The PDK used here is IHP SG13G2 with a modified .lib file: the timing, capacitance and power values were changed, while the .lef, .gds and wire RC files are unchanged. All results below are for the modified .lib, and differ from what the original PDK gives.

<file path="src/rtl/cache_refill_ctrl.sv">
// rtl/cache_refill_ctrl.sv - MMU page cache tag table and miss refill controller
module cache_refill_ctrl #(
    parameter int NUM_PAGES = 4,
    parameter int TAG_W     = 14,
    parameter int OFS_W     = 10,
    parameter int IDX_W     = 2
) (
    input  logic                   fpgaClk,
    input  logic                   fpgaReset_n,
    input  logic                   lookupValid,
    input  logic [TAG_W-1:0]       lookupTag,
    input  logic                   invalidateAll,
    output logic                   lookupDone,
    output logic                   cacheHit,
    output logic [IDX_W-1:0]       hitIndex,
    output logic                   cpuHold,
    output logic                   extRdReq,
    output logic [TAG_W+OFS_W-1:0] extRdAddr,
    input  logic                   extRdAck,
    input  logic [7:0]             extRdData,
    output logic                   sramWe,
    output logic [IDX_W+OFS_W-1:0] sramAddr,
    output logic [7:0]             sramWdata
);
    localparam logic [2:0] S_IDLE    = 3'd0;
    localparam logic [2:0] S_RESOLVE = 3'd1;
    localparam logic [2:0] S_FETCH   = 3'd2;
    localparam logic [2:0] S_WRITE   = 3'd3;
    localparam logic [2:0] S_UPDATE  = 3'd4;
    localparam logic [OFS_W:0] LAST_OFS = {1'b0, {OFS_W{1'b1}}};

    logic [2:0]           state_q, state_d;
    logic [TAG_W-1:0]     cur_tag_q, cur_tag_d;
    logic [NUM_PAGES-1:0] valid_q, valid_d;
    logic [TAG_W-1:0]     tag_q [NUM_PAGES];
    logic [TAG_W-1:0]     tag_d [NUM_PAGES];
    logic [IDX_W-1:0]     victim_ptr_q, victim_ptr_d;
    logic [IDX_W-1:0]     victim_q, victim_d;
    logic                 from_ptr_q, from_ptr_d;
    logic [OFS_W:0]       offset_q, offset_d;
    logic [7:0]           data_q, data_d;
    logic                 inv_pend_q, inv_pend_d;
    logic                 lookup_done_q, lookup_done_d;
    logic                 cache_hit_q, cache_hit_d;
    logic [IDX_W-1:0]     hit_index_q, hit_index_d;

    logic                 hit, any_inv;
    logic [IDX_W-1:0]     hit_idx, inv_idx;

    // Descending scan so the lowest matching / invalid slot wins.
    always_comb begin
        hit     = 1'b0;
        hit_idx = '0;
        any_inv = 1'b0;
        inv_idx = '0;
        for (int i = NUM_PAGES - 1; i >= 0; i--) begin
            if (valid_q[i] && (tag_q[i] == cur_tag_q)) begin
                hit     = 1'b1;
                hit_idx = IDX_W'(i);
            end
            if (!valid_q[i]) begin
                any_inv = 1'b1;
                inv_idx = IDX_W'(i);
            end
        end
    end

    always_comb begin
        state_d       = state_q;
        cur_tag_d     = cur_tag_q;
        valid_d       = valid_q;
        tag_d         = tag_q;
        victim_ptr_d  = victim_ptr_q;
        victim_d      = victim_q;
        from_ptr_d    = from_ptr_q;
        offset_d      = offset_q;
        data_d        = data_q;
        inv_pend_d    = inv_pend_q;
        lookup_done_d = 1'b0;
        cache_hit_d   = 1'b0;
        hit_index_d   = '0;
        case (state_q)
            S_IDLE: begin
                if (invalidateAll) valid_d = '0;
                if (lookupValid) begin
                    cur_tag_d = lookupTag;
                    state_d   = S_RESOLVE;
                end
            end
            S_RESOLVE: begin
                if (hit) begin
                    lookup_done_d = 1'b1;
                    cache_hit_d   = 1'b1;
                    hit_index_d   = hit_idx;
                    if (invalidateAll || inv_pend_q) valid_d = '0;
                    inv_pend_d    = 1'b0;
                    state_d       = S_IDLE;
                end else begin
                    victim_d   = any_inv ? inv_idx : victim_ptr_q;
                    from_ptr_d = !any_inv;
                    offset_d   = '0;
                    inv_pend_d = inv_pend_q || invalidateAll;
                    state_d    = S_FETCH;
                end
            end
            S_FETCH: begin
                inv_pend_d = inv_pend_q || invalidateAll;
                if (extRdAck) begin
                    data_d  = extRdData;
                    state_d = S_WRITE;
                end
            end
            S_WRITE: begin
                inv_pend_d = inv_pend_q || invalidateAll;
                if (offset_q == LAST_OFS) begin
                    state_d = S_UPDATE;
                end else begin
                    offset_d = offset_q + 1'b1;
                    state_d  = S_FETCH;
                end
            end
            S_UPDATE: begin
                tag_d[victim_q]   = cur_tag_q;
                valid_d[victim_q] = 1'b1;
                if (from_ptr_q) victim_ptr_d = victim_ptr_q + 1'b1;
                // A pending flush wipes the page just filled as well.
                if (invalidateAll || inv_pend_q) valid_d = '0;
                inv_pend_d    = 1'b0;
                lookup_done_d = 1'b1;
                cache_hit_d   = 1'b1;
                hit_index_d   = victim_q;
                state_d       = S_IDLE;
            end
            default: state_d = S_IDLE;
        endcase
    end

    always_ff @(posedge fpgaClk or negedge fpgaReset_n) begin
        if (!fpgaReset_n) begin
            state_q       <= S_IDLE;
            cur_tag_q     <= '0;
            valid_q       <= '0;
            for (int i = 0; i < NUM_PAGES; i++) tag_q[i] <= '0;
            victim_ptr_q  <= '0;
            victim_q      <= '0;
            from_ptr_q    <= 1'b0;
            offset_q      <= '0;
            data_q        <= '0;
            inv_pend_q    <= 1'b0;
            lookup_done_q <= 1'b0;
            cache_hit_q   <= 1'b0;
            hit_index_q   <= '0;
        end else begin
            state_q       <= state_d;
            cur_tag_q     <= cur_tag_d;
            valid_q       <= valid_d;
            tag_q         <= tag_d;
            victim_ptr_q  <= victim_ptr_d;
            victim_q      <= victim_d;
            from_ptr_q    <= from_ptr_d;
            offset_q      <= offset_d;
            data_q        <= data_d;
            inv_pend_q    <= inv_pend_d;
            lookup_done_q <= lookup_done_d;
            cache_hit_q   <= cache_hit_d;
            hit_index_q   <= hit_index_d;
        end
    end

    // Port strobes decode straight from state so reset removes them at once.
    assign lookupDone = lookup_done_q;
    assign cacheHit   = cache_hit_q;
    assign hitIndex   = hit_index_q;
    assign cpuHold    = (state_q == S_FETCH) || (state_q == S_WRITE) || (state_q == S_UPDATE);
    assign extRdReq   = (state_q == S_FETCH);
    assign extRdAddr  = extRdReq ? {cur_tag_q, offset_q[OFS_W-1:0]} : '0;
    assign sramWe     = (state_q == S_WRITE);
    assign sramAddr   = sramWe ? {victim_q, offset_q[OFS_W-1:0]} : '0;
    assign sramWdata  = sramWe ? data_q : '0;
endmodule

</file>
<file path="config.mk">
export PLATFORM = ihp-sg13g2
export DESIGN_NAME = cache_refill_ctrl
export DESIGN_NICKNAME = d
export VERILOG_FILES = /design/src/rtl/cache_refill_ctrl.sv
export SDC_FILE = /design/constraint.sdc
export NUM_CORES = 1
export LEC_CHECK = 0
export ABC_CLOCK_PERIOD_IN_PS = 1200
export BUFFER_PORTS_ARGS = -buffer_cell sg13g2_buf_1
export CAP_MARGIN = 20
export CORE_MARGIN = 25
export CORE_UTILIZATION = 53
export CTS_BUF_LIST = sg13g2_buf_8
export CTS_CLUSTER_SIZE = 7
export DETAILED_ROUTE_END_ITERATION = 10
export LIB_FILES = /design/modified/sg13g2_stdcell_typ_1p20V_25C.lib
export PLACE_DENSITY = 0.82
export SLEW_MARGIN = 25
export SYNTH_ARGS = -nofsm -noshare
export SYNTH_HDL_FRONTEND = slang
export SYNTH_SLANG_ARGS = --single-unit
</file>
<file path="constraint.sdc">
create_clock -name fpgaClk -period 1.2 [get_ports fpgaClk]
set_input_delay 0 -clock fpgaClk [delete_from_list [all_inputs] [get_ports fpgaClk]]
set_output_delay 0 -clock fpgaClk [all_outputs]
set_load 0.03 [all_outputs]
</file>
<file path="ihp-sg13g2_excerpts/config.mk">
# Some lines of ihp-sg13g2/config.mk
# The design's config.mk overrides what is set with ?=.
export DONT_USE_CELLS += \
sg13g2_lgcp_1 \
sg13g2_sighold \
sg13g2_slgcp_1 \
sg13g2_dfrbp_2
export MIN_ROUTING_LAYER    ?= Metal2
export MAX_ROUTING_LAYER    ?= Metal5
</file>
<file path="ihp-sg13g2_excerpts/tech.lef">
# Some lines of ihp-sg13g2/lef/sg13g2_tech.lef
LAYER Metal1
  TYPE ROUTING ;
  DIRECTION HORIZONTAL ;
  PITCH 0.42 ;
  WIDTH 0.16 ;
END Metal1
LAYER Metal2
  TYPE ROUTING ;
  DIRECTION VERTICAL ;
  PITCH 0.48 ;
  WIDTH 0.20 ;
END Metal2
LAYER Metal3
  TYPE ROUTING ;
  DIRECTION HORIZONTAL ;
  PITCH 0.42 ;
  WIDTH 0.20 ;
END Metal3
LAYER Metal4
  TYPE ROUTING ;
  DIRECTION VERTICAL ;
  PITCH 0.48 ;
  WIDTH 0.20 ;
END Metal4
LAYER Metal5
  TYPE ROUTING ;
  DIRECTION HORIZONTAL ;
  PITCH 0.42 ;
  WIDTH 0.20 ;
END Metal5
# Some lines of ihp-sg13g2/lef/sg13g2_stdcell.lef
SITE CoreSite
  CLASS CORE ;
  SIZE 0.48 BY 3.78 ;
END CoreSite
</file>
<file path="ihp-sg13g2_excerpts/setRC.tcl">
# Some lines of ihp-sg13g2/setRC.tcl
# kohm/um and pF/um, for estimates until the routed wires are extracted.
set_layer_rc -layer Metal2 -resistance 2.53519E-03 -capacitance 1.69121E-04
set_layer_rc -layer Metal3 -resistance 1.54329E-03 -capacitance 1.82832E-04
set_layer_rc -layer Metal4 -resistance 6.31424E-04 -capacitance 1.66454E-04
set_layer_rc -layer Metal5 -resistance 6.84051E-04 -capacitance 8.57431E-05
set_wire_rc -signal -resistance 2.07259E-03 -capacitance 1.73072E-04
set_wire_rc -clock -resistance 2.48603E-03 -capacitance 1.44812E-04
</file>
<file path="ihp-sg13g2_excerpts/modified/cells.lib">
/* modified .lib: these are not the original PDK's values */
/* An excerpt, not the whole library; the values are the modified ones that the flow read. It holds,
   for a selection of cell families, the type with the most total area after synthesis (run 1). Some
   cells of the worst setup path after layout (run 1) are included. Some of that path's arcs have
   their delay table, with only the index points near the path's slews and loads. Of an arc's
   conditions, only those that set its delay on the path are kept. The other tables are samples, cut
   to their first index points. Everything else is left out. */
/* /design/modified/sg13g2_stdcell_typ_1p20V_25C.lib (modified) */
library (sg13g2_stdcell_typ_1p20V_25C) {
  delay_model : table_lookup;
  capacitive_load_unit (1,pf);
  leakage_power_unit : "1pW";
  time_unit : "1ns";
  voltage_unit : "1V";
  nom_voltage : 1.2;
  power_lut_template (POWER_7x7ds1) {
    variable_1 : input_transition_time;
    variable_2 : total_output_net_capacitance;
  }
  lu_table_template (TIMING_DELAY_7x7ds1) {
    variable_1 : input_net_transition;
    variable_2 : total_output_net_capacitance;
  }
  power_lut_template (passive_POWER_7x1ds1) {
    variable_1 : input_transition_time;
  }
  cell (sg13g2_a21oi_1) {
    area : 9.072;
    cell_leakage_power : 143.096;
    pin (Y) {
      direction : "output";
      function : "!((A1*A2)+B1)";
    }
    pin (A1) {
      direction : "input";
      capacitance : 0.00331531;
      rise_capacitance : 0.00328451;
      fall_capacitance : 0.00334611;
    }
    pin (A2) {
      direction : "input";
      capacitance : 0.00335444;
      rise_capacitance : 0.0034054;
      fall_capacitance : 0.00330348;
    }
    pin (B1) {
      direction : "input";
      capacitance : 0.00316612;
      rise_capacitance : 0.00324368;
      fall_capacitance : 0.00308857;
    }
  }
  cell (sg13g2_a22oi_1) {
    area : 10.8486;
    pin (Y) {
      direction : "output";
      function : "!((A1*A2)+(B1*B2))";
      timing () {
        related_pin : "A1";
        timing_sense : negative_unate;
        timing_type : combinational;
        when : "(A2 * B1)";
        cell_rise (TIMING_DELAY_7x7ds1) {
          index_1 ("0.0186, 0.0966");
          index_2 ("0.001, 0.0234, 0.039");
          values ( \
            "0.0465048, 0.159573, 0.237137", \
            "0.0705441, 0.188216, 0.266101" \
          );
        }
      }
    }
    pin (A1) {
      direction : "input";
      capacitance : 0.00341397;
      rise_capacitance : 0.00338863;
      fall_capacitance : 0.00343932;
    }
    pin (A2) {
      direction : "input";
      capacitance : 0.00340526;
      rise_capacitance : 0.00346177;
      fall_capacitance : 0.00334876;
    }
    pin (B1) {
      direction : "input";
      capacitance : 0.00334166;
      rise_capacitance : 0.00349256;
      fall_capacitance : 0.00319077;
    }
    pin (B2) {
      direction : "input";
      capacitance : 0.00331693;
      rise_capacitance : 0.00338667;
      fall_capacitance : 0.0032472;
    }
  }
  cell (sg13g2_and2_1) {
    area : 9.072;
    cell_leakage_power : 247.698;
    pin (X) {
      direction : "output";
      function : "(A*B)";
      timing () {
        related_pin : "A";
        timing_sense : positive_unate;
        timing_type : combinational;
        cell_rise (TIMING_DELAY_7x7ds1) {
          index_1 ("0.0186, 0.0966");
          index_2 ("0.001, 0.0234, 0.039");
          values ( \
            "0.0490601, 0.0999607, 0.132301", \
            "0.0728805, 0.124501, 0.156785" \
          );
        }
      }
    }
    pin (A) {
      direction : "input";
      capacitance : 0.00310192;
      rise_capacitance : 0.00310413;
      fall_capacitance : 0.0030997;
    }
    pin (B) {
      direction : "input";
      capacitance : 0.00309407;
      rise_capacitance : 0.00315919;
      fall_capacitance : 0.00302894;
    }
  }
  cell (sg13g2_buf_16) {
    area : 45.36;
    cell_leakage_power : 1246.85;
    pin (X) {
      direction : "output";
      function : "A";
    }
    pin (A) {
      direction : "input";
      capacitance : 0.0197779;
      rise_capacitance : 0.0201095;
      fall_capacitance : 0.0194462;
    }
  }
  cell (sg13g2_buf_2) {
    area : 9.072;
    pin (X) {
      direction : "output";
      function : "A";
      timing () {
        related_pin : "A";
        timing_sense : positive_unate;
        timing_type : combinational;
        cell_rise (TIMING_DELAY_7x7ds1) {
          index_1 ("0.0186, 0.0966, 0.174, 0.3294");
          index_2 ("0.001, 0.0468, 0.078");
          values ( \
            "0.0510222, 0.114844, 0.15467", \
            "0.0850926, 0.149898, 0.18968", \
            "0.107137, 0.17329, 0.213134", \
            "0.139041, 0.209042, 0.248237" \
          );
        }
      }
    }
    pin (A) {
      direction : "input";
      capacitance : 0.00303834;
      rise_capacitance : 0.00308908;
      fall_capacitance : 0.0029876;
    }
  }
  cell (sg13g2_dfrbpq_1) {
    area : 48.9888;
    cell_leakage_power : 495.201;
    pin (Q) {
      direction : "output";
      function : "IQ";
    }
    pin (CLK) {
      direction : "input";
      capacitance : 0.00279738;
      rise_capacitance : 0.00299904;
      fall_capacitance : 0.0025621;
      internal_power () {
        rise_power (passive_POWER_7x1ds1) {
          index_1 ("0.0186, 0.0966");
          values ( \
            "0.00972118, 0.00938124" \
          );
        }
      }
    }
    pin (D) {
      direction : "input";
      capacitance : 0.00143382;
      rise_capacitance : 0.00142363;
      fall_capacitance : 0.00144402;
    }
    pin (RESET_B) {
      direction : "input";
      capacitance : 0.00513753;
      rise_capacitance : 0.00514756;
      fall_capacitance : 0.00512916;
    }
    ff (IQ,IQN) {
      clear : "RESET_B'";
      clocked_on : "CLK";
      next_state : "D";
    }
  }
  cell (sg13g2_dfrbpq_2) {
    area : 50.8032;
    pin (Q) {
      direction : "output";
      function : "IQ";
      timing () {
        related_pin : "CLK";
        timing_sense : non_unate;
        timing_type : rising_edge;
        cell_rise (TIMING_DELAY_7x7ds1) {
          index_1 ("0.0186, 0.0966, 0.174");
          index_2 ("0.001, 0.0468, 0.078");
          values ( \
            "0.120585, 0.172256, 0.203619", \
            "0.14762, 0.199285, 0.230624", \
            "0.166115, 0.217768, 0.249078" \
          );
        }
      }
    }
    pin (CLK) {
      direction : "input";
      capacitance : 0.00280685;
      rise_capacitance : 0.00300886;
      fall_capacitance : 0.00257117;
    }
    pin (D) {
      direction : "input";
      capacitance : 0.00143751;
      rise_capacitance : 0.00142746;
      fall_capacitance : 0.00144757;
    }
    pin (RESET_B) {
      direction : "input";
      capacitance : 0.00518203;
      rise_capacitance : 0.00519249;
      fall_capacitance : 0.00517331;
    }
    ff (IQ,IQN) {
      clear : "RESET_B'";
      clocked_on : "CLK";
      next_state : "D";
    }
  }
  cell (sg13g2_inv_1) {
    area : 5.4432;
    cell_leakage_power : 61.7431;
    pin (Y) {
      direction : "output";
      function : "!(A)";
      timing () {
        related_pin : "A";
        timing_sense : negative_unate;
        timing_type : combinational;
        cell_rise (TIMING_DELAY_7x7ds1) {
          index_1 ("0.0186, 0.0966");
          index_2 ("0.001, 0.0234");
          values ( \
            "0.0199478, 0.08235", \
            "0.0386384, 0.123558" \
          );
        }
      }
    }
    pin (A) {
      direction : "input";
      capacitance : 0.00335492;
      rise_capacitance : 0.00341546;
      fall_capacitance : 0.00329438;
    }
  }
  cell (sg13g2_mux2_1) {
    area : 18.144;
    cell_leakage_power : 280.826;
    pin (X) {
      direction : "output";
      function : "(!S*A0)+(S*A1)";
      timing () {
        related_pin : "A0";
        timing_sense : positive_unate;
        timing_type : combinational;
        cell_rise (TIMING_DELAY_7x7ds1) {
          index_1 ("0.0186, 0.0966, 0.174");
          index_2 ("0.001, 0.0234, 0.039");
          values ( \
            "0.0886492, 0.167891, 0.2177", \
            "0.128499, 0.208114, 0.258031", \
            "0.155616, 0.236233, 0.286311" \
          );
        }
      }
      internal_power () {
        related_pin : "S";
        rise_power (POWER_7x7ds1) {
          index_1 ("0.0186, 0.0966, 0.174");
          index_2 ("0.001, 0.0234");
          values ( \
            "0.00644451, 0.00671473", \
            "0.00637966, 0.00663618", \
            "0.0063575, 0.00656376" \
          );
        }
      }
    }
    pin (A0) {
      direction : "input";
      capacitance : 0.00433766;
      rise_capacitance : 0.0044039;
      fall_capacitance : 0.0042714;
    }
    pin (A1) {
      direction : "input";
      capacitance : 0.00449999;
      rise_capacitance : 0.00456596;
      fall_capacitance : 0.00443402;
    }
    pin (S) {
      direction : "input";
      capacitance : 0.00787848;
      rise_capacitance : 0.00795068;
      fall_capacitance : 0.00780629;
    }
  }
  cell (sg13g2_nand4_1) {
    area : 10.8864;
    cell_leakage_power : 100.729;
    pin (Y) {
      direction : "output";
      function : "!(A*B*C*D)";
      timing () {
        related_pin : "A";
        timing_sense : negative_unate;
        timing_type : combinational;
        cell_fall (TIMING_DELAY_7x7ds1) {
          index_1 ("0.0186, 0.0966");
          index_2 ("0.001, 0.0234");
          values ( \
            "0.0497137, 0.205503", \
            "0.0724569, 0.234466" \
          );
        }
      }
    }
    pin (A) {
      direction : "input";
      capacitance : 0.00404815;
      rise_capacitance : 0.00409248;
      fall_capacitance : 0.00400381;
    }
    pin (B) {
      direction : "input";
      capacitance : 0.00424458;
      rise_capacitance : 0.00438084;
      fall_capacitance : 0.0041083;
    }
    pin (C) {
      direction : "input";
      capacitance : 0.00427099;
      rise_capacitance : 0.00442517;
      fall_capacitance : 0.00411681;
    }
    pin (D) {
      direction : "input";
      capacitance : 0.00422907;
      rise_capacitance : 0.00440099;
      fall_capacitance : 0.00405716;
    }
  }
  cell (sg13g2_nor2_1) {
    area : 7.2576;
    cell_leakage_power : 157.555;
    pin (Y) {
      direction : "output";
      function : "!(A+B)";
    }
    pin (A) {
      direction : "input";
      capacitance : 0.00367922;
      rise_capacitance : 0.00364474;
      fall_capacitance : 0.00371371;
    }
    pin (B) {
      direction : "input";
      capacitance : 0.00353206;
      rise_capacitance : 0.00362125;
      fall_capacitance : 0.00344286;
    }
  }
  cell (sg13g2_nor4_2) {
    area : 21.7728;
    pin (Y) {
      direction : "output";
      function : "!(A+B+C+D)";
      timing () {
        related_pin : "D";
        timing_sense : negative_unate;
        timing_type : combinational;
        cell_fall (TIMING_DELAY_7x7ds1) {
          index_1 ("0.0186, 0.0966");
          index_2 ("0.001, 0.0468, 0.078");
          values ( \
            "0.0308911, 0.0997479, 0.144921", \
            "0.0619381, 0.161063, 0.209865" \
          );
        }
      }
    }
    pin (A) {
      direction : "input";
      capacitance : 0.00696824;
      rise_capacitance : 0.00688774;
      fall_capacitance : 0.00704873;
    }
    pin (B) {
      direction : "input";
      capacitance : 0.00691776;
      rise_capacitance : 0.00689677;
      fall_capacitance : 0.00693874;
    }
    pin (C) {
      direction : "input";
      capacitance : 0.00686319;
      rise_capacitance : 0.00689718;
      fall_capacitance : 0.0068292;
    }
    pin (D) {
      direction : "input";
      capacitance : 0.0066961;
      rise_capacitance : 0.0069196;
      fall_capacitance : 0.0064726;
    }
  }
  cell (sg13g2_o21ai_1) {
    area : 9.072;
    cell_leakage_power : 172.23;
    pin (Y) {
      direction : "output";
      function : "!((A1+A2)*B1)";
      timing () {
        related_pin : "A1";
        timing_sense : negative_unate;
        timing_type : combinational;
        cell_rise (TIMING_DELAY_7x7ds1) {
          index_1 ("0.0186, 0.0966");
          index_2 ("0.001, 0.0234, 0.039");
          values ( \
            "0.0661731, 0.221391, 0.327674", \
            "0.0943948, 0.253472, 0.360035" \
          );
        }
      }
    }
    pin (A1) {
      direction : "input";
      capacitance : 0.00414701;
      rise_capacitance : 0.00426094;
      fall_capacitance : 0.00403307;
    }
    pin (A2) {
      direction : "input";
      capacitance : 0.00410894;
      rise_capacitance : 0.00433887;
      fall_capacitance : 0.003879;
    }
    pin (B1) {
      direction : "input";
      capacitance : 0.00394784;
      rise_capacitance : 0.00405853;
      fall_capacitance : 0.00383716;
    }
  }
  cell (sg13g2_or2_1) {
    area : 9.072;
    cell_leakage_power : 137.874;
    pin (X) {
      direction : "output";
      function : "(A+B)";
      timing () {
        related_pin : "A";
        timing_sense : positive_unate;
        timing_type : combinational;
        cell_rise (TIMING_DELAY_7x7ds1) {
          index_1 ("0.0186, 0.0966, 0.174");
          index_2 ("0.001, 0.0234, 0.039");
          values ( \
            "0.0394567, 0.0856387, 0.116042", \
            "0.0654713, 0.11202, 0.14246", \
            "0.0822479, 0.129405, 0.159816" \
          );
        }
      }
    }
    pin (A) {
      direction : "input";
      capacitance : 0.00370312;
      rise_capacitance : 0.00368895;
      fall_capacitance : 0.00371728;
    }
    pin (B) {
      direction : "input";
      capacitance : 0.00344568;
      rise_capacitance : 0.00352344;
      fall_capacitance : 0.00336791;
    }
  }
  cell (sg13g2_xnor2_1) {
    area : 14.5152;
    cell_leakage_power : 280.464;
    pin (Y) {
      direction : "output";
      function : "!(A^B)";
      timing () {
        related_pin : "A";
        timing_sense : positive_unate;
        timing_type : combinational;
        when : "B";
        cell_rise (TIMING_DELAY_7x7ds1) {
          index_1 ("0.0186, 0.0966, 0.174");
          index_2 ("0.001, 0.0234, 0.039");
          values ( \
            "0.0955315, 0.184583, 0.241252", \
            "0.136122, 0.226464, 0.283412", \
            "0.163888, 0.255684, 0.312853" \
          );
        }
      }
      internal_power () {
        related_pin : "B";
        rise_power (POWER_7x7ds1) {
          index_1 ("0.0186, 0.0966");
          index_2 ("0.001, 0.0234");
          values ( \
            "0.00628418, 0.00625806", \
            "0.0060178, 0.00614234" \
          );
        }
      }
    }
    pin (A) {
      direction : "input";
      capacitance : 0.00832025;
      rise_capacitance : 0.00836937;
      fall_capacitance : 0.00827113;
    }
    pin (B) {
      direction : "input";
      capacitance : 0.0075307;
      rise_capacitance : 0.00756222;
      fall_capacitance : 0.00749917;
    }
  }
}
</file>
# results with the modified .lib
# ---- Word level (Yosys, flattened, before mapping)
# Cells that the tools add are included.
dict set report word_totals {
  in_bits 27
  reg_bits 105
  out_inout_bits 51
  elab_cells 106
}
dict set report op_classes {
  magnitude_cmp 4
  n_eq_ne 16
  addsub 2
  mux 44
  reduce_logical 22
  bitwise_logic 3
}
# cell n
set op_table {}
lappend op_table {{56-bit bitwise mux} 1}
lappend op_table {{14-bit == test} 4}
lappend op_table {{14-bit demux with 2-bit select} 1}
lappend op_table {{24-bit two-way mux} 1}
lappend op_table {{11-bit two-way mux} 2}
lappend op_table {{2-bit two-way mux} 11}
lappend op_table {{11-bit case mux with 2 select lines} 1}
lappend op_table {{4-bit two-way mux} 4}
lappend op_table {{14-bit two-way mux} 1}
lappend op_table {{12-bit two-way mux} 1}
lappend op_table {{2-bit inequality test (second input constant)} 6}
lappend op_table {{3-bit case mux with 4 select lines} 1}
lappend op_table {{4-bit case mux with 3 select lines} 1}
lappend op_table {{11-bit by 1-bit adder with 11-bit output (second input constant)} 1}
lappend op_table {{11-bit by 10-bit == test with 1-bit output (second input constant)} 1}
lappend op_table {{1-bit two-way mux} 11}
lappend op_table {{2-bit AND reduction} 5}
lappend op_table {{3-bit two-way mux} 3}
lappend op_table {{8-bit two-way mux} 1}
lappend op_table {{3-bit by 2-bit == test with 1-bit output (second input constant)} 2}
lappend op_table {{1-bit logical AND} 6}
lappend op_table {{3-bit nonzero test} 2}
lappend op_table {{4-bit OR} 1}
lappend op_table {{2-bit case mux with 2 select lines} 1}
lappend op_table {{20 further kinds} 22}

# ---- Logic depth before layout (Yosys ltp)
# Gate-level depths: netlist (run 1).
dict set report logic_depth {
  depth_word 8
  depth_mapped 8
  depth_no_buf 7
}

# ---- Worst setup path after synthesis (run 1)
# OpenSTA, ideal clock, no wires.
dict set report synth_timing {
  path_type {reg2reg}
  from {register cur_tag_q[4]}
  to {register victim_q[1]}
  n_path_buf 1
  stages_incl_launch_ff 8
  setup_ps 89
  setup_slack_ps -123
  required_ps 1111
  period_less_slack_ps 1323
  t_arrival_ps 1234
  path_cell_list {dfrbpq_1 > buf_16 > xnor2_1 > nand4_1 > nor4_2 > nor4_2 > nand2_2 > mux2_1}
}
dict set report synth_via {
  elab_chain_cells 8
  word_cells_on_any_way 14
  classes_between {4 x eq/ne; 4 x mux; 1 x bitwise; 5 x reduce/logical}
}
# item line_no
set synth_lines {}
lappend synth_lines {{start, declared} 33} ;# logic [TAG_W-1:0] cur_tag_q, cur_tag_d;
lappend synth_lines {{start signal, assigned} 155} ;# cur_tag_q <= cur_tag_d;
lappend synth_lines {{14-bit == test} 57} ;# if (valid_q[i] && (tag_q[i] == cur_tag_q)) begin
lappend synth_lines {{1-bit logical AND} 57}
lappend synth_lines {{1-bit two-way mux (3 in series)} 57}
lappend synth_lines {{1-bit two-way mux (*)} 57}
lappend synth_lines {{1-bit NOT (no source line) (*)} n/a}
lappend synth_lines {{2-bit AND reduction (no source line) (*)} n/a}
lappend synth_lines {{end signal, assigned} 159} ;# victim_q <= victim_d;
lappend synth_lines {{end, declared} 38} ;# logic [IDX_W-1:0] victim_q, victim_d;
# Every way passes the cells marked *; elsewhere a longest branch is shown, timed or not.
# A chain may end at the register's enable or synchronous reset.

# ---- Worst setup path in the final report (run 1)
dict set report layout_timing {
  from {register cur_tag_q[8]}
  to {register offset_q[2]}
}
dict set report layout_via {
  elab_chain_cells 8
  word_cells_on_any_way 14
  classes_between {5 x eq/ne; 4 x mux; 5 x reduce/logical}
}
# item line_no
set layout_lines {}
lappend layout_lines {{14-bit == test} 57}
lappend layout_lines {{1-bit logical AND} 57}
lappend layout_lines {{1-bit two-way mux (3 in series)} 57}
lappend layout_lines {{1-bit two-way mux (*)} 57}
lappend layout_lines {{2-bit inequality test (no source line) (*)} n/a}
lappend layout_lines {{3-bit AND reduction (no source line) (*)} n/a}
lappend layout_lines {{end signal, assigned} 161} ;# offset_q <= offset_d;
lappend layout_lines {{end, declared} 40} ;# logic [OFS_W:0] offset_q, offset_d;
# Marked as above.

# ---- Use of the excerpt's cells after synthesis (run 1)
# cell_type n area_um2
set synth_cell_usage {}
lappend synth_cell_usage {dfrbpq_1 105 5143.8}
lappend synth_cell_usage {mux2_1 76 1378.9}
lappend synth_cell_usage {xnor2_1 55 798.3}
lappend synth_cell_usage {and2_1 42 381.0}
lappend synth_cell_usage {buf_16 6 272.2}
lappend synth_cell_usage {a21oi_1 20 181.4}
lappend synth_cell_usage {nand4_1 16 174.2}
lappend synth_cell_usage {nor2_1 23 166.9}
lappend synth_cell_usage {o21ai_1 16 145.2}
lappend synth_cell_usage {nor4_2 5 108.9}
lappend synth_cell_usage {inv_1 18 98.0}
lappend synth_cell_usage {buf_2 6 54.4}
lappend synth_cell_usage {or2_1 2 18.1}
lappend synth_cell_usage {a22oi_1 1 10.8}
lappend synth_cell_usage {{types not in the excerpt (17)} 95 1117.7}
lappend synth_cell_usage {total 486 10049.9}

# ---- Cell delays on the worst setup path of the routed design (run 1)
# With extracted wires. A load is pins plus wire; the timer also models wire resistance, so a delay can differ from the table's value at that load.
dict set report layout_path_start {
  path_type {reg2reg}
  launch_clk_at_ns 0.2182
}
# cell_type arc edge_in_out input_wire_delay_ns input_slew_ns fanout output_load_pF arc_delay_ns
set layout_path_arcs {}
lappend layout_path_arcs {dfrbpq_2 CLK->Q rise->rise 0.0000 0.0284 4 0.0199 0.1452}
lappend layout_path_arcs {buf_2 A->X rise->rise 0.0002 0.0379 1 0.0092 0.0710}
lappend layout_path_arcs {xnor2_1 A->Y rise->rise 0.0001 0.0279 1 0.0064 0.1219}
lappend layout_path_arcs {buf_2 A->X rise->rise 0.0001 0.1086 2 0.0151 0.1084}
lappend layout_path_arcs {nand4_1 A->Y rise->fall 0.0002 0.0400 1 0.0077 0.1032}
lappend layout_path_arcs {nor4_2 B->Y fall->rise 0.0000 0.1033 1 0.0058 0.2121}
lappend layout_path_arcs {buf_2 A->X rise->rise 0.0000 0.1605 3 0.0181 0.1279}
lappend layout_path_arcs {nor4_2 D->Y rise->fall 0.0001 0.0467 1 0.0039 0.0471}
lappend layout_path_arcs {buf_2 A->X fall->fall 0.0000 0.0644 3 0.0212 0.0997}
lappend layout_path_arcs {a22oi_1 A1->Y fall->rise 0.0003 0.0412 1 0.0048 0.0730}
lappend layout_path_arcs {buf_2 A->X rise->rise 0.0000 0.0744 5 0.0284 0.1136}
lappend layout_path_arcs {a21o_1 A1->X rise->rise 0.0008 0.0620 1 0.0053 0.0983}
dict set report layout_path_end {
  t_arrival_ns 1.5417
  required_ns 1.3354
  setup_slack_ns -0.2063
}

# results with the modified .lib
==> results of run 1 <==
state kept, by name, indices dropped and copies added, names as in the netlist:
| name | flops |
|---|---|
| cacheHit | 1 |
| from_ptr_q | 1 |
| inv_pend_q | 1 |
| victim_ptr_q | 2 |
| data_q | 8 |
| victim_q | 2 |
| hitIndex | 2 |
| tag_q | 56 |
| cur_tag_q | 14 |
| state_q | 3 |
| offset_q | 11 |
| valid_q | 4 |
cell families after synthesis:
logic type,count (synthesis),synth area share [%]
AND/OR/NAND/NOR,136,12.9
flip-flops,105,51.2
multiplexers,81,14.7
XOR/XNOR,59,8.52
buffers and inverters,57,7.93
AO/OA/AOI/OAI,48,4.75
routing by layer:
| metal | vias to the layer above | track usage [%] |
|---|---|---|
| Metal1 | 2294 | - |
| Metal2 | 2148 | 20.9 |
| Metal3 | 140 | 11.8 |
| Metal4 | 0 | 0.609 |
| Metal5 | - | 0 |
per-stage QoR:
stage | cell area [um2] | hold slack (ns) | total power, mW | std cells | util, %
floorplan | 10100 | 0.0698 | 7.81 | 486 | -
global placement | 11200 | 0.185 | 8.47 | 683 | 60.2
detailed placement | 11200 | 0.191 | 8.56 | 683 | 60.2
CTS | 12400 | 0.0219 | 10.5 | 758 | 66.5
global route | 12500 | 0.0302 | 11.2 | 766 | 67.1
finish | 12500 | 0.0297 | 10.7 | 766 | 67.1
how the worst max path moves through the flow:
| stage | start | to | cells past startpoint |
|---|---|---|---|
| after floorplan | cur_tag_q[5] | victim_q[1] | 7 |
| after global placement | cur_tag_q[10] | offset_q[3] | 8 |
| after detailed placement | cur_tag_q[10] | offset_q[8] | 8 |
| after CTS | cur_tag_q[8] | offset_q[7] | 10 |
| after global routing | cur_tag_q[10] | offset_q[7] | 10 |
| final | cur_tag_q[8] | offset_q[2] | 11 |
power by group through the flow:
stage	combinational, mW	sequential [mW]	clock [mW]
after floorplan	2.73	5.08	0
after global placement	3.16	5.30	0
after detailed placement	3.22	5.34	0
after CTS	3.56	5.31	1.68
after global routing	4.02	5.36	1.80
final	3.71	5.32	1.66
cells in the final DEF, fill, tap and decap left out, drive strengths merged:
cell,Yosys,layout
buf,39,291
dfrbpq,105,105
mux2,81,81
xnor2,55,55
and2,42,42
inv,18,25
nor2,23,23
dlygate4sd3,0,21
a21oi,20,20
nand4,16,16
o21ai,16,16
nand2,16,16
nand3,11,11
a21o,11,11
nor4,11,11
nor3,7,7
xor2,4,4
or2,2,2
nand2b,2,2
and3,2,2
nor2b,2,2
or4,2,2
a22oi,1,1
cell type report:
class / instances / area, um2
Inverter: 18 / 102
Clock inverter: 7 / 38.1
Timing Repair Buffer: 295 / 2640
Fill cell: 805 / 6120
Multi-Input combinational cell: 324 / 4140
Clock buffer: 17 / 401
Sequential cell: 105 / 5170
what timing repair did:
| item | 4_1_cts | 5_1_grt |
|---|---|---|
| setup buffers | 32 | 12 |
| hold buffers | 21 | 0 |
| resized for setup | 42 | 28 |
| pin swaps | 38 | 19 |
| endpoints found under the setup margin | 58 | 61 |
| endpoints found under the hold margin | 21 | 0 |
==> results.cfg, run 1 <==
[logic_synthesis]
post-synth-top-count-cell = dfrbpq_1
ys_seq_area_share_pct = 51.2
syn_area_per_cell_um2 = 20.7
synth_common_cells = dfrbpq_1, mux2_1, xnor2_1
netlist_top_cells_area = dfrbpq_1, mux2_1, xnor2_1
synthesis.area_um2 = 10000
synth_cell_type_count = 31
yosysTopAreaCell = dfrbpq_1
synth-seq-cells = 105
synth_ff_type = dfrbpq_1
synth_top_area_share_pct = 51.2
syn-num-nets = 513
ys.warnings.count = 1
netlist_instances = 486

[hold_path]
min_to = cur_tag_q[1]
hold_depth = 2
hold_class = primary input to flip-flop
worstHoldStart = lookupTag[1]

[power_and_ir_drop]
vdd_drop_max_mv = 19.6
p_comb_share_pct = 34.7
power.internal_mw = 6.99
p_leak_nw = 687
p_switching_mw = 3.69
p_clk_share_pct = 15.5
switching_share_pct = 34.6
p_seq_share_pct = 49.8
powerDensity_nw_per_um2 = 855

[worst_setup_path]
crit_chain = buf_2, xnor2_1, buf_2, nand4_1, nor4_2, buf_2, nor4_2, buf_2, a22oi_1, buf_2, a21o_1
cp_top_family = buffers and inverters
path_common_cell = buf_2
worstPathRequired_ns = 1.34
critPathBufInv = 5
critPathArrivalTime_ns = 1.54
path_class = flip-flop to flip-flop
r2r_slack_ns = -0.21
cp_max_fo = 5
r2r-start = cur_tag_q[8]
slowest_stage = nor4_2
r2r_cells = 11
critPathMaxStageDelay_ns = 0.21
cp-end-kind = flip-flop
cp-start-kind = flip-flop
r2r_end = offset_q[2]

[cts]
clkTransAtPathRegs_ns = 0.03
clk_latency_ns = 0.22
cts_tree = done
cts.sinks = 105
cts_buffer_depth = 2
root_buffer = buf_8
cts_made_buffers = 17
h-tree-depth = 4

[routing]
top_layer = Metal4
drt_iter0_markers = 316
vias = 4582
drc = 0
route.metal4.wl_um = 893
ant_nets = 0
wl_metal2_um = 11700
drt-total-wl_um = 21400
first_pass_iters = 4
wl_per_cell_um = 27.9
wl_metal3_um = 8760
vias_per_cell = 5.98

[global_route]
antenna_found_initial = 0
grt_pass1_vias = 4750
overflow = 0
grt_max_degree = 17
grt_usage_pct = 8.06
grt_pass1_wl_um = 32900

[floorplanning]
initial_core_util_pct = 54.0
fp.dieArea_um2 = 35200
core_area_um2 = 18600
taps = 0
die_w_um = 188
die_y_um = 188
ios = 78
rows = 36

[placement]
place_congestion = 0.488
dp_hpwl_um = 15900
io_buffers = 77
dp_slack_ns = -0.331

[sta]
drv_fanout = 1
hold_violations = 0
max_freq_mhz = 711
rsz0062_at_grt = true
setup_tns_ns = -3.80
finClkSkew_ns = 0.00559
slew_viol_final = 0
slew_headroom_pct = 88.4
setup_viol = 23
tightest_slew_ns = 0.291
layout_min_cycle_time_ns = 1.41
fin_crit_sh_pct = 117
layout_setup_ws_ns = -0.206

[final_layout]
synthToLayoutAreaGrowth_pct = 24.3
drive_above_1_share_pct = 17.0
antennaDiodeCount = 0
fin_nets = 788

[run_status]
status = complete, but fails checks
violations = fanout limit, setup timing

[job]
maxCapViolations = 0
No activity file was read; power rests on OpenSTA's default activity.
==> inputs of run 2 (changes only) <==
--- a/config.mk
+++ b/config.mk
@@ -15,6 +15,7 @@
 export DETAILED_ROUTE_END_ITERATION = 10
 export LIB_FILES = /design/modified/sg13g2_stdcell_typ_1p20V_25C.lib
 export PLACE_DENSITY = 0.82
+export RECOVER_POWER = 100
 export SLEW_MARGIN = 25
 export SYNTH_ARGS = -nofsm -noshare
 export SYNTH_HDL_FRONTEND = slang
# results with the modified .lib
==> run 2 against run 1 <==
  * The run still ends with fanout limit, setup timing unresolved
  * Die area did not move
  * Via count shrank 0.44%
  * Combinational power barely moved
  * Clock skew about the same
  * Highest routed layer is now Metal5
==> results.cfg, run 2 (synthesized netlist as in run 1, its figures left out) <==
[sta]
finClkSkew_ns = 0.00558
slew_viol_final = 0
rsz0062_at_grt = true
layout_setup_ws_ns = -0.212
drv_fanout = 1
tightest_slew_ns = 0.319
slew_headroom_pct = 87.3
setup_tns_ns = -4.51
setup_viol = 40
fin_crit_sh_pct = 118
max_freq_mhz = 708
hold_violations = 0
layout_min_cycle_time_ns = 1.41

[cts]
clkTransAtPathRegs_ns = 0.03
root_buffer = buf_8
cts_made_buffers = 17
cts_tree = done
clk_latency_ns = 0.22
cts_buffer_depth = 2
h-tree-depth = 4
cts.sinks = 105

[final_layout]
layout_commonest_cell = buf_1
regMostFlops = tag_q
fin_nets = 788
multiInputGateArea_um2 = 4140
reg_top3 = tag_q: 56 flops, cur_tag_q: 14 flops, offset_q: 11 flops
most-common-layout-cells = buf_1, dfrbpq_1, mux2_1
fillers = 816
drive_above_1_share_pct = 16.1
antennaDiodeCount = 0
regArea_um2 = 5170
largest_reg_flops = 56
synthToLayoutAreaGrowth_pct = 23.8
final_cell_count_no_fill = 766

[global_route]
overflow = 0
antenna_found_initial = 0
grt_max_degree = 17
grt_pass1_vias = 4750
grt_usage_pct = 8.06
grt_pass1_wl_um = 32900

[power_and_ir_drop]
p_comb_share_pct = 34.6
p_clk_share_pct = 15.6
p_seq_share_pct = 49.9
switching_share_pct = 34.5
p_switching_mw = 3.67
vdd_drop_max_mv = 19.5
powerDensity_nw_per_um2 = 856
power.internal_mw = 6.98
p_leak_nw = 689

[worst_setup_path]
critPathArrivalTime_ns = 1.55
cp-end-kind = flip-flop
worstPathRequired_ns = 1.34
cp_max_fo = 7
path_class = flip-flop to flip-flop
cp-start-kind = flip-flop

[run_status]
status = complete, but fails checks
violations = fanout limit, setup timing

[hold_path]
hold_class = primary input to flip-flop

[placement]
place_congestion = 0.488
dp_hpwl_um = 15900
io_buffers = 77
dpl.cell_count = 683

[routing]
drt-total-wl_um = 21300
ant_nets = 0
vias = 4562
vias_per_cell = 5.96
drt_iter0_markers = 284
drc = 0
route.metal4.wl_um = 1050
wl_metal3_um = 8700
wl_per_cell_um = 27.8
wl_metal2_um = 11500
first_pass_iters = 4

[floorplanning]
die_y_um = 188
rows = 36
core_area_um2 = 18600
fp.dieArea_um2 = 35200
initial_core_util_pct = 54.0
ios = 78
taps = 0
die_w_um = 188

[job]
maxCapViolations = 0
==> run 2: cell types whose count changed in the layout (fill, tap and decap cells not counted) <==
cell   delta
buf_1     +6
buf_2     -1
buf_4     -4
buf_8     -1
inv_1     +1
inv_2     -1
==> run 2: area by class of cell <==
cell class,count,area share [%]
clock buffer,17,3.22
clock inverter,7,0.306
inverter,18,0.802
multi-input combinational,324,33.3
sequential,105,41.6
timing repair buffer,295,20.8
==> run 2: worst paths after layout <==
check                                 from  slack, ns  cells past startpoint               to
min reg2reg                victim_ptr_q[1]       0.24                      1  victim_ptr_q[1]
max                           cur_tag_q[0]      -0.21                     10      offset_q[2]
min in group asynchronous      fpgaReset_n       0.13                      2     offset_q[10]
max in group asynchronous      fpgaReset_n       0.67                      3        tag_q[52]
min                           lookupTag[1]       0.03                      2     cur_tag_q[1]
max reg2reg                   cur_tag_q[0]      -0.21                     10      offset_q[2]
==> run 2: what timing repair did <==
action / CTS / global route
gates resized for setup: 42 / 28
hold buffers: 21 / 0
setup buffers: 32 / 12
pin swaps: 38 / 19
endpoints found under the setup margin: 58 / 61
endpoints found under the hold margin: 21 / 0
==> run 2: metrics by stage <==
stage | hold slack, ns | power, mW | utilization [%] | setup WS (ns) | area (um2)
floorplan | 0.0698 | 7.81 | - | -0.115 | 10100
global placement | 0.185 | 8.47 | 60.2 | -0.251 | 11200
detailed placement | 0.191 | 8.56 | 60.2 | -0.331 | 11200
CTS | 0.0219 | 10.5 | 66.5 | -0.180 | 12400
global route | 0.0302 | 11.2 | 66.8 | -0.308 | 12400
finish | 0.0332 | 10.7 | 66.8 | -0.212 | 12400
==> run 2: critical path, stage by stage (launching register included) <==
cell and delay (ns):
dfrbpq_2 0.15, buf_8 0.08, xnor2_1 0.14, nand4_1 0.17, nor4_2 0.22, buf_2 0.12
nor4_2 0.06, buf_2 0.10, a22oi_1 0.07, buf_2 0.11, a21o_1 0.10
==> run 2: per-layer routing <==
layer	up-vias	share of wire [%]	global-route usage, %
Metal5	-	0.019	0
Metal4	2	4.9	0.609
Metal3	143	41	11.8
Metal2	2118	54	20.9
Metal1	2299	-	-
==> run 2: power by group through the flow <==
stage | clock (mW) | combinational, mW | sequential (mW)
global route | 1.80 | 4.01 | 5.36
global placement | 0 | 3.16 | 5.30
finish | 1.66 | 3.69 | 5.31
CTS | 1.68 | 3.56 | 5.31
floorplan | 0 | 2.73 | 5.08
detailed placement | 0 | 3.22 | 5.34
==> inputs of run 3 (changes only) <==
--- a/config.mk
+++ b/config.mk
@@ -13,9 +13,10 @@
 export CTS_BUF_LIST = sg13g2_buf_8
 export CTS_CLUSTER_SIZE = 7
 export DETAILED_ROUTE_END_ITERATION = 10
+export GPL_TIMING_DRIVEN = 0
 export LIB_FILES = /design/modified/sg13g2_stdcell_typ_1p20V_25C.lib
 export PLACE_DENSITY = 0.82
-export RECOVER_POWER = 100
+export RECOVER_POWER = 25
 export SLEW_MARGIN = 25
 export SYNTH_ARGS = -nofsm -noshare
 export SYNTH_HDL_FRONTEND = slang
# results with the modified .lib
==> run 3 against run 2 <==
  * The run still ends with fanout limit, setup timing unresolved
  * Cell area is 6.9% higher
  * Routed wire length up 23%
  * Die area did not move
  * Critical path type unchanged
  * Largest cell class unchanged
  * Largest power group unchanged
==> results.cfg, run 3 (synthesized netlist as in run 1, its figures left out) <==
[floorplanning]
initial_core_util_pct = 54.0
taps = 0
fp.dieArea_um2 = 35200
rows = 36
core_area_um2 = 18600
die_y_um = 188
ios = 78
die_w_um = 188

[worst_setup_path]
crit_end = inv_pend_q
path_class = flip-flop to flip-flop
cp-end-kind = flip-flop
r2r_slack_ns = -0.36
worstPathRequired_ns = 1.34
critPathArrivalTime_ns = 1.70
critPathLaunch = cur_tag_q[8]
r2r_end = inv_pend_q
cp-start-kind = flip-flop
cp_max_fo = 4
r2r_cells = 9
r2r-start = cur_tag_q[8]

[global_route]
antenna_found_initial = 0
overflow = 0
grt_usage_pct = 8.40
grt_pass1_wl_um = 33900
grt_max_degree = 17
grt_pass1_vias = 4634

[sta]
slew_viol_final = 0
hold_violations = 0
fin_crit_sh_pct = 130
finClkSkew_ns = 0.00720
drv_fanout = 1
holdWs_ns = 0.113
rsz0062_at_grt = true
max_freq_mhz = 640
layout_setup_ws_ns = -0.362
slew_headroom_pct = 85.5
setup_tns_ns = -7.91
setup_viol = 42
layout_min_cycle_time_ns = 1.56
tightest_slew_ns = 0.363

[routing]
ant_nets = 0
drt-total-wl_um = 26200
first_pass_iters = 5
vias = 5069
drt_iter0_markers = 578
wl_per_cell_um = 35.1
drc = 0
vias_per_cell = 6.78

[final_layout]
regMostFlops = tag_q
fillers = 682
final_cell_area_um2 = 13300
layout_commonest_cell = buf_1
reg_top3 = tag_q: 56 flops, cur_tag_q: 14 flops, offset_q: 11 flops
synthToLayoutAreaGrowth_pct = 32.4
final_util_pct = 71.5
fin_nets = 770
antennaDiodeCount = 0
drive_above_1_share_pct = 22.7
final_cell_count_no_fill = 748
most-common-layout-cells = buf_1, dfrbpq_1, mux2_1
largest_reg_flops = 56

[run_status]
violations = fanout limit, setup timing
status = complete, but fails checks

[cts]
h-tree-depth = 4
cts_buffer_depth = 2
clk_latency_ns = 0.22
cts_made_buffers = 17
cts.sinks = 105
cts_tree = done
clkTransAtPathRegs_ns = 0.03
root_buffer = buf_8

[placement]
io_buffers = 77
dp_slack_ns = -0.722
dp_hpwl_um = 15300
dpl.cell_count = 610
place_congestion = 0.500
placed_area_um2 = 11000

[job]
maxCapViolations = 0

[power_and_ir_drop]
powerDensity_nw_per_um2 = 897
vdd_drop_max_mv = 18.5
p_total_mw = 11.9
p_leak_nw = 650

[hold_path]
hold_class = primary input to flip-flop
## run 3: changes by cell type in the layout (fill, tap and decap cells not counted), moves of 7 or more
cell	delta
nor2_2	+7
buf_8	+16
nor2_1	-7
buf_2	-12
buf_4	+11
buf_16	+16
buf_1	-50
## run 3: report_power, final
part	total, mW	switching, mW	internal (mW)
sequential	5.28	0.434	4.84
clock	1.72	0.942	0.778
combinational	4.94	2.85	2.08
total	11.9	4.23	7.70
## run 3: final cells by class
cell class / count / area, um2 / share of cell area [%]
Sequential cell: 105 / 5170 / 38.9
Multi-Input combinational cell: 324 / 4190 / 31.5
Timing Repair Buffer: 260 / 3090 / 23.2
Clock buffer: 17 / 401 / 3.01
Buffer: 17 / 307 / 2.30
Inverter: 18 / 109 / 0.818
Clock inverter: 7 / 38.1 / 0.286
## run 3: routing by layer
layer,wire (um),global-route usage (%),vias up
Metal1,-,-,2261
Metal2,13400,22.2,2406
Metal3,9800,12.0,400
Metal4,3060,0.609,2
Metal5,27,0,-
## run 3: worst min-delay path by stage
stage / start / to / slack, ns / depth (start not counted)
6_report: extRdAck / data_q[0] / 0.11 / 4
5_1_grt: extRdAck / data_q[0] / 0.10 / 4
4_1_cts: invalidateAll / valid_q[2] / 0.06 / 4
3_5_place_dp: extRdData[7] / data_q[7] / 0.19 / 2
3_3_place_gp: extRdData[2] / data_q[2] / 0.18 / 2
2_1_floorplan: fpgaReset_n / cacheHit / 0.07 / 0
## run 3: worst max-delay path, cell delays in order, from the launching register on
cell and delay, ns:
dfrbpq_2 0.16, buf_16 0.07, buf_1 0.08, xnor2_1 0.18, nand4_1 0.25, nor2_2 0.23
a21oi_2 0.16, buf_2 0.12, a21o_1 0.13, a21o_1 0.10
## run 3: timing repair
| action | CTS | global route |
|---|---|---|
| setup buffers | 69 | 52 |
| pin swaps | 53 | 32 |
| hold endpoints to repair | 22 | 0 |
| gates resized for setup | 140 | 56 |
| hold buffers | 22 | 0 |
| endpoints found under the setup margin | 141 | 104 |
